File: config.mk
export PLATFORM = asap7
export DESIGN_NAME = vhf_serial_ctrl_flat
export DESIGN_NICKNAME = d
export VERILOG_FILES = /design/src/rtl/vhf_serial_ctrl_if.sv /design/src/rtl/vhf_serial_ctrl.sv /design/src/flat_wrapper.sv
export SDC_FILE = /design/constraint.sdc
export NUM_CORES = 1
export LEC_CHECK = 0
export ABC_AREA = 1
export ABC_CLOCK_PERIOD_IN_PS = 220
export BUFFER_PORTS_ARGS = -buffer_cell BUFx2_ASAP7_75t_R
export CELL_PAD_IN_SITES_DETAIL_PLACEMENT = 1
export CELL_PAD_IN_SITES_GLOBAL_PLACEMENT = 1
export CORE_MARGIN = 1.2
export CORE_UTILIZATION = 40
export CORNER = BC
export CTS_CLUSTER_SIZE = 40
export DETAILED_ROUTE_END_ITERATION = 10
export GPL_ROUTABILITY_DRIVEN = 1
export PLACE_DENSITY = 0.79
export RECOVER_POWER = 100
export SYNTH_ARGS = -nofsm -noshare
export SYNTH_HDL_FRONTEND = slang
export SYNTH_SLANG_ARGS = --single-unit
File: constraint.sdc
# times in ps, capacitances in fF
create_clock -name clock -period 220 [get_ports clock]
set_input_delay 0 -clock clock [delete_from_list [all_inputs] [get_ports clock]]
set_output_delay 0 -clock clock [all_outputs]
set_load 2 [all_outputs]
File: src/rtl/vhf_serial_ctrl_if.sv
// Bus bundle for the VHF front-end serial control stage: tuning inputs in,
// DATA/CLK/EN shift-register lines and status out.
interface vhf_serial_ctrl_if;
  logic [31:0] freq;
  logic        preamp;
  logic        ser_data;
  logic        ser_clk;
  logic        ser_en;
  logic        busy;
  logic [2:0]  band_code;

  modport master (
    output freq, preamp,
    input  ser_data, ser_clk, ser_en, busy, band_code
  );

  modport slave (
    input  freq, preamp,
    output ser_data, ser_clk, ser_en, busy, band_code
  );
endinterface

File: src/rtl/vhf_serial_ctrl.sv
// VHF front-end serial controller: decodes the tuned frequency into a filter
// band, waits for the control word to settle and shifts it out MSB-first.
module vhf_serial_ctrl #(
  parameter int CLK_DIV = 8,
  parameter int SETTLE  = 1024
) (
  input logic               clock,
  input logic               reset,
  vhf_serial_ctrl_if.slave  bus
);

  localparam int DIV_W = $clog2(CLK_DIV);
  localparam int CNT_W = $clog2(SETTLE + 1);
  localparam logic [DIV_W-1:0] DIV_LAST = DIV_W'(CLK_DIV - 1);
  localparam logic [CNT_W-1:0] SETTLE_C = CNT_W'(SETTLE);

  localparam logic [2:0] S_IDLE  = 3'd0;
  localparam logic [2:0] S_LOAD  = 3'd1;
  localparam logic [2:0] S_LO    = 3'd2;
  localparam logic [2:0] S_HI    = 3'd3;
  localparam logic [2:0] S_LATCH = 3'd4;

  function automatic logic [2:0] band_of(input logic [15:0] f);
    logic [2:0] code;
    if      (f <= 16'd458)  code = 3'd0;
    else if (f <= 16'd824)  code = 3'd1;
    else if (f <= 16'd1342) code = 3'd2;
    else if (f <= 16'd1647) code = 3'd3;
    else if (f <= 16'd2258) code = 3'd4;
    else if (f <= 16'd2655) code = 3'd5;
    else                    code = 3'd6;
    return code;
  endfunction

  // Filter select is one-hot at bit 7+code, except the top band which uses bit 14.
  function automatic logic [15:0] word_of(input logic [2:0] code, input logic pa);
    logic [15:0] w;
    w = '0;
    case (code)
      3'd1:    w[8]  = 1'b1;
      3'd2:    w[9]  = 1'b1;
      3'd3:    w[10] = 1'b1;
      3'd4:    w[11] = 1'b1;
      3'd5:    w[12] = 1'b1;
      3'd6:    w[14] = 1'b1;
      default: w[15:8] = '0;
    endcase
    w[7]   = (code != 3'd0);
    w[6:4] = code;
    w[3]   = pa && (code != 3'd0);
    return w;
  endfunction

  logic [2:0]       band_code_p0;
  logic [15:0]      word;
  logic [15:0]      word_prev;
  logic [CNT_W-1:0] settle_cnt;
  logic [15:0]      last_sent;
  logic [15:0]      shift;
  logic             pending;
  logic             req;

  logic [2:0]       state;
  logic [DIV_W-1:0] div;
  logic [3:0]       idx;
  logic             ser_data_r;
  logic             ser_clk_r;
  logic             ser_en_r;
  logic             busy_r;

  logic unused_freq_lsb;
  assign unused_freq_lsb = ^bus.freq[15:0];

  assign word = word_of(band_code_p0, bus.preamp);
  assign req  = (settle_cnt == SETTLE_C) && (word == word_prev) &&
                ((word != last_sent) || pending);

  // Band decode and settle tracking
  always_ff @(posedge clock or posedge reset) begin
    if (reset) begin
      band_code_p0 <= '0;
      word_prev    <= '0;
      settle_cnt   <= '0;
    end else begin
      band_code_p0 <= band_of(bus.freq[31:16]);
      word_prev    <= word;
      if (word != word_prev)
        settle_cnt <= '0;
      else if (settle_cnt != SETTLE_C)
        settle_cnt <= settle_cnt + 1'b1;
    end
  end

  // Word in flight is frozen here so input changes cannot disturb a transfer.
  always_ff @(posedge clock) begin
    if (state == S_IDLE && req) begin
      shift     <= word;
      last_sent <= word;
    end
  end

  // Serial transfer sequencer
  always_ff @(posedge clock or posedge reset) begin
    if (reset) begin
      state      <= S_IDLE;
      div        <= '0;
      idx        <= '0;
      pending    <= 1'b1;
      ser_data_r <= 1'b0;
      ser_clk_r  <= 1'b0;
      ser_en_r   <= 1'b0;
      busy_r     <= 1'b0;
    end else begin
      case (state)
        S_IDLE: begin
          ser_clk_r <= 1'b0;
          ser_en_r  <= 1'b0;
          if (req) begin
            state   <= S_LOAD;
            busy_r  <= 1'b1;
            pending <= 1'b0;
            idx     <= 4'd15;
          end
        end
        S_LOAD: begin
          state      <= S_LO;
          div        <= '0;
          ser_data_r <= shift[15];
        end
        S_LO: begin
          if (div == DIV_LAST) begin
            div       <= '0;
            state     <= S_HI;
            ser_clk_r <= 1'b1;
          end else begin
            div <= div + 1'b1;
          end
        end
        S_HI: begin
          if (div == DIV_LAST) begin
            div       <= '0;
            ser_clk_r <= 1'b0;
            if (idx == 4'd0) begin
              state      <= S_LATCH;
              ser_data_r <= 1'b0;
              ser_en_r   <= 1'b1;
            end else begin
              idx        <= idx - 4'd1;
              state      <= S_LO;
              ser_data_r <= shift[idx - 4'd1];
            end
          end else begin
            div <= div + 1'b1;
          end
        end
        S_LATCH: begin
          if (div == DIV_LAST) begin
            div      <= '0;
            ser_en_r <= 1'b0;
            busy_r   <= 1'b0;
            state    <= S_IDLE;
          end else begin
            div <= div + 1'b1;
          end
        end
        default: state <= S_IDLE;
      endcase
    end
  end

  assign bus.band_code = band_code_p0;
  assign bus.ser_data  = ser_data_r;
  assign bus.ser_clk   = ser_clk_r;
  assign bus.ser_en    = ser_en_r;
  assign bus.busy      = busy_r;

endmodule

File: src/flat_wrapper.sv
// flat-port wrapper written by rule: the top's interface ports become plain ports
module vhf_serial_ctrl_flat 
#(
  parameter int CLK_DIV = 8,
  parameter int SETTLE  = 1024
)
  (clock, reset, bus_freq, bus_preamp, bus_ser_data, bus_ser_clk, bus_ser_en, bus_busy, bus_band_code);
  vhf_serial_ctrl_if bus_i ();
  input logic clock;
  input logic reset;
  input wire logic [$bits(bus_i.freq)-1:0] bus_freq;
  input wire logic [$bits(bus_i.preamp)-1:0] bus_preamp;
  output wire logic [$bits(bus_i.ser_data)-1:0] bus_ser_data;
  output wire logic [$bits(bus_i.ser_clk)-1:0] bus_ser_clk;
  output wire logic [$bits(bus_i.ser_en)-1:0] bus_ser_en;
  output wire logic [$bits(bus_i.busy)-1:0] bus_busy;
  output wire logic [$bits(bus_i.band_code)-1:0] bus_band_code;
  assign bus_i.freq = bus_freq;
  assign bus_i.preamp = bus_preamp;
  assign bus_ser_data = bus_i.ser_data;
  assign bus_ser_clk = bus_i.ser_clk;
  assign bus_ser_en = bus_i.ser_en;
  assign bus_busy = bus_i.busy;
  assign bus_band_code = bus_i.band_code;
  vhf_serial_ctrl #(.CLK_DIV(CLK_DIV), .SETTLE(SETTLE)) u_core (.clock(clock), .reset(reset), .bus(bus_i));
endmodule
==> metrics.txt, run 1 <==
outcome=complete, but fails checks; failing checks=setup timing; sw power=0.186 mW; global-route wire length before repair=1780 um; Worst Setup End Kind=register; CORE AREA=120 um^2; Critical-path top delay cell=DFFASRHQNx1; drt pass-1 iters=4; total power draw=0.589 mW; Async SR Flop Fraction=78.4%; Layout Skew=4.54 ps; Slew Limit Headroom=54.7%; cell family with most CP delay=simple AND/OR/NAND/NOR gates; hold path start=bus_freq[23]; YS warnings=1; worst path cell trace=BUFx6f, NAND3x2, XOR2x2, NAND2x2, NOR2x1, NAND2x1, OAI21x1, NOR2x2, BUFx3, AOI21x1, NAND2x1, NAND2x1; CTS H-tree lvls=2; final setup fails=30; Final Wtd Congestion=0.538; CP Launch Type=register; setup TNS=-542 ps; sw frac=31.7%; RSZ-0062 raised after global routing=true; largest area contributor in the netlist=DFFASRHQNx1; Die ar.=185 um^2; top cell type's share of synthesized area=30.2%; max-cap violations=0; DRT Wirelength=1090 um; Post-synth top cells=INVx1, NAND2x1, DFFASRHQNx1; Yosys cell types=38; Final WS setup=-28.7 ps; largest net degree at the start of global routing=41; hold depth=5; #FFs+latches synth=51; M3 Usage GRT=17.0%; num ports=42; CTS tree=built; GR peak layer=M3; Largest stage delay, worst path=50 ps; Initial Util=41.7%; Power Dens Cells=9130 mW/mm^2; share of cells above drive strength 1=35.2%; reg2reg setup slack=-29 ps; main area contributors after synthesis=DFFASRHQNx1, NAND2x1, DFFHQNx1; PortBufs=25; Final HPWL DP=806 um; CTS clk-pin slew, worst paths=23 ps; Syn-to-layout area delta=28.5%; R2R cell count=12; GRT M2 Usage=16.0%; vias in the first global route=3764; cells after synthesis=382; Vias/cell=6.11; worst r2r src=u_core.bus.band_code[2]; Max VDD drop=3.34 mV; Max FO, Critical Path=8; Max Freq=4020 MHz; Final Cycle Share=113%; CTS sink cnt=51; Data required, critical path=252 ps; Arr. time, crit path=281 ps; clk root buf=BUFx4; M4 usage=1.33%; Internal Power=0.402 mW; capture point of the worst reg-to-reg path=u_core.idx[2]; HP Class=in -> reg; # rows=40; Crit path buffers/inverters=2; Leakage=43.6 nW; remaining global-route overflow=0; Worst-Skew Late Latency=46 ps; top-count cell post-synth=INVx1; Fin. Hold Viols=0; sequential area share after synthesis=36.6%; Clock Path Buffers=2; residual DRC count=0; final design utilization=53.6%; initial DRC count=50; fin nets=562; Antenna Cells=0; Die Y=13.6 um; die width=13.6 um; Most common cell on crit path=NAND2x1; post-route minimum period=249 ps; Mapped Area=50.2 um^2; GRT Total Usage=7.50%; combinational share of power=20.4%; Worst-Margin Slew=145 ps; Vias=3717; CTS Buf Count=5; hold endpoint=u_core.bus.band_code[2]; syn avg cell area=0.131 um^2; WS Path Type=reg -> reg; mean routed wirelength per cell=1.80 um; Pins Over Slew Limit=0; register share of total power=42.7%; ys flop type=DFFASRHQNx1; antenna-violating nets left=0; clock network fraction of total power=36.9%
## flip-flops by register name, indices dropped and copies added (netlist names), 3 cells and up
signal / count
u_core.div: 3
u_core.shift: 11
u_core.word_prev: 11
u_core.state: 3
u_core.idx: 4
u_core.bus.band_code: 3
u_core.settle_cnt: 11
## repair_timing
action / in CTS / in global routing
hold buffers: 17 / 0
hold endpoints to repair: 45 / 0
pin swaps: 28 / 18
resized for setup: 30 / 1
cloned: 2 / 0
setup buffers: 14 / 7
endpoints found under the setup margin: 22 / 30
## cells in the final DEF, fill, tap and decap left out, types with 5 or more instances in the layout
master | netlist | routed
INVx1 | 68 | 67
BUFx3 | 0 | 45
NAND2x1 | 50 | 44
BUFx2 | 5 | 43
DFFASRHQNx1 | 40 | 40
TIEHIx1 | 1 | 40
NOR2x1 | 33 | 30
AND3x1 | 26 | 25
OAI21x1 | 23 | 23
BUFx6f | 2 | 20
AO21x1 | 17 | 17
AOI21x1 | 12 | 12
AND2x2 | 11 | 11
DFFHQNx1 | 11 | 11
NAND2x2 | 4 | 10
XOR2x2 | 10 | 10
OA21x2 | 9 | 9
NOR2x2 | 4 | 7
OA211x2 | 7 | 7
OR4x1 | 6 | 6
NAND3x1 | 5 | 5
XNOR2x2 | 5 | 5
BUFx4 | 0 | 5
## how the worst max path moves through the flow
stage,from,to,slack [ps],cells past startpoint
global placement,u_core.bus.band_code[2],u_core.shift[8],-21,13
CTS,u_core.bus.band_code[0],u_core.idx[0],-23,13
global route,u_core.bus.band_code[0],u_core.idx[1],-34,15
finish,u_core.bus.band_code[2],u_core.idx[2],-29,12
floorplan,u_core.bus.band_code[2],u_core.shift[6],-28,12
detailed placement,u_core.bus.band_code[2],u_core.idx[2],-26,14
## metrics by stage
step                instance area, um^2  worst slack, ps  cells  hold slack (ps)
finish                             64.4            -28.7    608             1.51
global route                       64.4            -34.1    608             1.72
CTS                                64.0            -23.0    602           0.0393
detailed placement                 58.8            -26.3    561             22.6
global placement                   58.8            -21.1    561             22.0
floorplan                          52.0            -27.6    421             3.29
## layout make-up
type                    instances  area, um^2
repair buffers                109        10.1
well taps                      80        2.33
tie cells                      40        1.75
inverters                      72        3.40
multi-input cells             248        27.5
flip-flops and latches         51        18.4
clock inverters                 1      0.0875
clock buffers                   7       0.860
fillers                       865        55.7
## power by group through the flow
stage	registers (mW)	clock network [mW]	logic, mW
detailed placement	0.260	0	0.0965
CTS	0.251	0.219	0.116
floorplan	0.261	0	0.0709
finish	0.251	0.217	0.120
global placement	0.260	0	0.0951
global route	0.251	0.230	0.125
## worst register-to-register path, stage by stage (launching register included)
cell	delay, ps
DFFASRHQNx1	50
BUFx6f	23
NAND3x2	23
XOR2x2	32
NAND2x2	8
NOR2x1	10
NAND2x1	9
OAI21x1	13
NOR2x2	13
BUFx3	16
AOI21x1	18
NAND2x1	12
NAND2x1	9
## kinds of logic after synthesis
kind of cell | after synthesis | synth area share, %
xor gates and xnor gates | 17 | 5.49
and+or+nand+nor | 150 | 29.6
AOI/OAI and AO/OA | 80 | 18.1
DFF | 51 | 36.6
other | 1 | 0.0872
buffers and inverters | 83 | 10.1
## metal layers
| layer | up-vias | wire length [um] |
|---|---|---|
| M1 | 1472 | - |
| M2 | 2103 | 428 |
| M3 | 124 | 596 |
| M4 | 18 | 41 |
| M5 | 0 | 25 |
| M6 | 0 | 0 |
| M7 | - | 0 |
Note: power is estimated with default switching activity, not from simulation.
==> run 2: changes to the inputs <==
Settings changed: CELL_PAD_IN_SITES_GLOBAL_PLACEMENT 1 to 2, CORE_UTILIZATION 40 to 35, PLACE_DENSITY 0.79 to 0.82.
==> run 2 against run 1 <==
  * The flow still finishes with violations (setup timing)
  * Via count down 1.9%
  * Power is 6.1% higher
  * Routed wire length down 5.7%
  * Combinational power down 5%
==> metrics.txt, run 2 (synthesis gave the netlist of run 1 again) <==
commonest non-fill, non-tap cell in the layout=INVx1; Initial Util=36.4%; die width=14.4 um; drt pass-1 iters=2; worst path cell trace=BUFx6f, BUFx3, XNOR2x2, NAND2x1, NOR2x1, NAND2x1, BUFx3, NOR3x1, AOI21x1, AND3x4, OAI21x1, NAND2x1; Max VDD drop=4.25 mV; fill count=943; M3 wire len=545 um; clk root buf=BUFx4; Final Wtd Congestion=0.560; Max FO, Critical Path=11; final setup fails=23; Pins Over Slew Limit=0; Die ar.=206 um^2; Die Y=14.4 um; Largest stage delay, worst path=45 ps; outcome=complete, but fails checks; Data required, critical path=251 ps; CP Launch Type=register; worst r2r src=u_core.bus.band_code[0]; pre-CTS setup slack=-24.1 ps; Critical-path top delay cell=DFFASRHQNx1; Power Dens Cells=9840 mW/mm^2; largest net degree at the start of global routing=27; Final WS setup=-24.7 ps; CTS sink cnt=51; hold path start=bus_freq[23]; final design utilization=46.0%; Vias=3648; fin nets=554; WS Path Type=reg -> reg; # rows=43; CTS Buf Count=5; global-route wire length before repair=1700 um; share of cells above drive strength 1=32.9%; PortBufs=25; Final Cycle Share=111%; crit path launch=u_core.bus.band_code[0]; antenna-violating nets left=0; largest registers=u_core.settle_cnt (11), u_core.shift (11), u_core.word_prev (11); Vias/cell=6.02; Slew Limit Headroom=72.1%; remaining global-route overflow=0; Final HPWL DP=802 um; Final Instance Area=63.5 um^2; post-route minimum period=245 ps; M4 Routed Length=45 um; Fin. Hold Viols=0; DRT Wirelength=1030 um; CTS H-tree lvls=2; HP Class=in -> reg; Worst-Margin Slew=89.2 ps; Most common cell on crit path=NAND2x1; num ports=42; vias in the first global route=3696; Antenna Cells=0; max-cap violations=0; total power draw=0.625 mW; RSZ-0062 raised after global routing=true; CORE AREA=138 um^2; mean routed wirelength per cell=1.70 um; CTS tree=built; Worst Setup End Kind=register; Leakage=42.0 nW; Arr. time, crit path=276 ps; area of placed instances=59.1 um^2; GRT Total Usage=6.30%; CTS clk-pin slew, worst paths=22 ps; failing checks=setup timing; Crit path buffers/inverters=3; Worst-Skew Late Latency=46 ps; residual DRC count=0; Layout Skew=4.20 ps; Syn-to-layout area delta=26.5%; Clock Path Buffers=2; most frequent cells in the layout=INVx1, NAND2x1, BUFx2; cell family with most CP delay=simple AND/OR/NAND/NOR gates; Max Freq=4090 MHz; initial DRC count=19; WL M2=412 um
run 2: cell count changes in the layout (fill, tap and decap cells not counted), moves of 2 or more:
cell | before | now
BUFx2 | 43 | 45
BUFx6f | 20 | 15
INVx5 | 2 | 0
NAND2x2 | 10 | 7
INVx6 | 0 | 2
BUFx3 | 45 | 41
NOR2x1 | 30 | 32
NAND2x1 | 44 | 47
NOR2x2 | 7 | 5
run 2: metal layers:
metal / share of wire, % / global-route usage (%) / vias to the layer above
M7: 0 / 0 / -
M6: 0 / 0 / 0
M5: 2.5 / 1.62 / 0
M4: 4.4 / 1.86 / 20
M3: 53 / 13.9 / 99
M2: 40 / 13.1 / 2078
M1: - / - / 1451
run 2: area by class of cell:
class	count	area, um^2	share of cell area, %
Tap cell	86	2.51	3.95
Tie cell	40	1.75	2.76
Clock inverter	1	0.0875	0.138
Sequential cell	51	18.4	29.0
Multi-Input combinational cell	247	27.0	42.6
Timing Repair Buffer	102	9.17	14.5
Inverter	72	3.41	5.38
Clock buffer	7	1.12	1.77
run 2: worst paths after layout:
| kind | endpoint | slack [ps] | depth (start not counted) |
|---|---|---|---|
| max in group asynchronous | u_core.pending | 131 | 7 |
| max reg2reg | u_core.idx[0] | -25 | 12 |
| min | u_core.bus.band_code[2] | 2 | 5 |
| min reg2reg | u_core.bus.busy | 39 | 1 |
| min in group asynchronous | u_core.idx[2] | 7 | 6 |
| max | u_core.idx[0] | -25 | 12 |
run 2: worst min-delay path, cell delays in order:
cell and delay [ps]:
BUFx2 14, NOR2x1 8, OA21x2 15, OA21x2 16
INVx1 8
run 2: repair_timing:
item | in CTS | in global routing
hold buffers | 19 | 0
gates cloned | 1 | 0
endpoints found under the setup margin | 20 | 30
endpoints found under the hold margin | 19 | 0
gates resized for setup | 15 | 3
pin swaps | 13 | 11
setup buffers | 10 | 5
run 2: metrics by stage:
step	std cells	hold slack (ps)	setup TNS, ps
global placement	565	22.3	-303
CTS	603	0.498	-415
global route	606	0.556	-605
detailed placement	565	22.6	-337
finish	606	2.03	-413
floorplan	421	3.29	-361
run 2: report_power, final:
part	switching [mW]	internal (mW)	leakage, nW	total (mW)
sequential	0.00342	0.247	5.66	0.251
clock	0.122	0.138	1.05	0.260
combinational	0.0614	0.0522	35.3	0.114
==> run 3: changes to the inputs <==
--- a/config.mk
+++ b/config.mk
@@ -12,5 +12,5 @@
 export CELL_PAD_IN_SITES_GLOBAL_PLACEMENT = 2
-export CORE_MARGIN = 1.2
-export CORE_UTILIZATION = 35
+export CORE_UTILIZATION = 36
 export CORNER = BC
+export CTS_BUF_LIST = BUFx8_ASAP7_75t_R
 export CTS_CLUSTER_SIZE = 40
@@ -18,3 +18,3 @@
 export GPL_ROUTABILITY_DRIVEN = 1
-export PLACE_DENSITY = 0.82
+export PLACE_DENSITY = 0.84
 export RECOVER_POWER = 100
==> constraint.sdc (replaced) <==
# times in ps, capacitances in fF
create_clock -name clock -period 220 [get_ports clock]
set_input_delay 44 -clock clock [delete_from_list [all_inputs] [get_ports clock]]
set_output_delay 44 -clock clock [all_outputs]
set_load 2 [all_outputs]
==> run 3 against run 2 <==
  * The run still ends with setup timing unresolved
  * Worst setup slack better by 0.62 ps
  * Final cell count down 3.5%
  * Critical path type unchanged
  * Largest power group unchanged
  * Global-route usage down 0.11 points
==> metrics.txt, run 3 (synthesis gave the netlist of run 1 again) <==
largest net degree at the start of global routing=34; die width=13.8 um; Arr. time, crit path=268 ps; Initial Util=36.7%; RSZ-0062 raised after global routing=true; commonest non-fill, non-tap cell in the layout=INVx1; total power draw=0.618 mW; worst path cell trace=BUFx6f, NAND3x2, BUFx3, XOR2x2, NAND2x1, NOR2x1, INVx1, NOR2x1, AND3x4, BUFx6f, OAI21x1, NAND2x1; share of cells above drive strength 1=30.5%; post-route minimum period=244 ps; clk root buf=BUFx8; Power Dens Cells=9940 mW/mm^2; Data required, critical path=244 ps; max-cap violations=0; Fin. Hold Viols=0; Final WS setup=-24.0 ps; DRT Wirelength=922 um; Syn-to-layout area delta=23.9%; CTS tree=built; Antenna Cells=0; crit path launch=u_core.bus.band_code[0]; Worst-Margin Slew=117 ps; Vias/cell=5.93; CORE AREA=137 um^2; HP Class=in -> async; final setup fails=29; Layout Skew=2.90 ps; crit path to=u_core.idx[0]; Slew Limit Headroom=63.5%; capture point of the worst reg-to-reg path=u_core.idx[0]; final design utilization=45.5%; Vias=3468; Final Instance Area=62.1 um^2; most frequent cells in the layout=INVx1, NAND2x1, DFFASRHQNx1, TIEHIx1, BUFx3; CTS hold repair buffers=0; CTS Buf Count=5; num ports=42; residual DRC count=0; Pins Over Slew Limit=0; drt pass-1 iters=3; Max VDD drop=3.25 mV; non-filler instance count after layout=585; largest registers=u_core.settle_cnt (11), u_core.shift (11), u_core.word_prev (11); reg2reg setup slack=-24 ps; GRT Total Usage=6.19%; Final Cycle Share=111%; Leakage=40.8 nW; antenna-violating nets left=0; Largest stage delay, worst path=43 ps; cell family with most CP delay=simple AND/OR/NAND/NOR gates; Die Y=13.8 um; remaining global-route overflow=0; Critical-path top delay cell=DFFASRHQNx1; WS Path Type=reg -> reg; Die ar.=191 um^2; CTS sink cnt=51; CTS H-tree lvls=2; worst r2r src=u_core.bus.band_code[0]; # rows=43; CTS clk-pin slew, worst paths=15 ps; failing checks=setup timing; Worst Setup End Kind=register; Final Wtd Congestion=0.545; Max FO, Critical Path=8; Post-Place Cells=568; Final HPWL DP=742 um; initial DRC count=47; Levels on crit path=12; Worst-Skew Late Latency=38 ps; hold_ws=13.0 ps; vias in the first global route=3521; PortBufs=25; pre-CTS setup slack=-29.8 ps; R2R cell count=12; fin nets=533; outcome=complete, but fails checks; setup TNS=-428 ps; CP Launch Type=register; Crit path buffers/inverters=4; Clock Path Buffers=2; area of placed instances=59.4 um^2; Max Freq=4100 MHz; global-route wire length before repair=1580 um; mean routed wirelength per cell=1.58 um
[run 3: cell types whose count changed in the layout (fill, tap and decap cells not counted), sizes merged]
cell and change:
BUF -21
[run 3: worst reg2reg max path: stages (launching register included)]
cell and delay (ps):
DFFASRHQNx1 43, BUFx6f 22, NAND3x2 21, BUFx3 17, XOR2x2 24, NAND2x1 7
NOR2x1 11, INVx1 8, NOR2x1 14, AND3x4 26, BUFx6f 18, OAI21x1 10
NAND2x1 10
[run 3: timing repair]
item,4_1_cts,5_1_grt
setup buffers,4,5
pin swaps,10,13
endpoints found under the setup margin,28,29
gates resized for setup,7,11
gates cloned,0,0
[run 3: cell type report]
| cell class | instances | area, um^2 |
|---|---|---|
| multi-input combinational | 247 | 27.2 |
| sequential | 51 | 18.4 |
| inverter | 72 | 3.37 |
| tie | 40 | 1.75 |
| clock buffer | 7 | 1.22 |
| fill | 917 | 74.5 |
| tap | 86 | 2.51 |
| timing repair buffer | 81 | 7.67 |
| clock inverter | 1 | 0.0437 |
[run 3: worst min path at each step]
| stage | to | slack [ps] | depth (start not counted) |
|---|---|---|---|
| after floorplan | u_core.bus.busy | 37 | 1 |
| after global placement | u_core.bus.busy | 39 | 1 |
| after CTS | u_core.settle_cnt[10] | 15 | 2 |
| final | u_core.settle_cnt[4] | 13 | 2 |
| after detailed placement | u_core.bus.busy | 38 | 1 |
| after global routing | u_core.settle_cnt[5] | 13 | 2 |
[run 3: report_power, final]
| group | leakage (nW) | total, mW | switching (mW) | internal (mW) |
|---|---|---|---|---|
| Sequential | 5.66 | 0.253 | 0.00430 | 0.249 |
| Combinational | 34.1 | 0.104 | 0.0576 | 0.0459 |
| Clock | 1.08 | 0.261 | 0.116 | 0.145 |
| Total | 40.8 | 0.618 | 0.178 | 0.440 |
[run 3: metal layers]
| layer | up-vias | wire [um] | GRT usage, % |
|---|---|---|---|
| M2 | 1947 | 382 | 14.4 |
| M4 | 18 | 43 | 1.53 |
| M5 | 0 | 17 | 1.31 |
| M3 | 92 | 479 | 12.9 |
| M7 | - | 0 | 0 |
| M6 | 0 | 0 | 0 |
| M1 | 1411 | - | - |
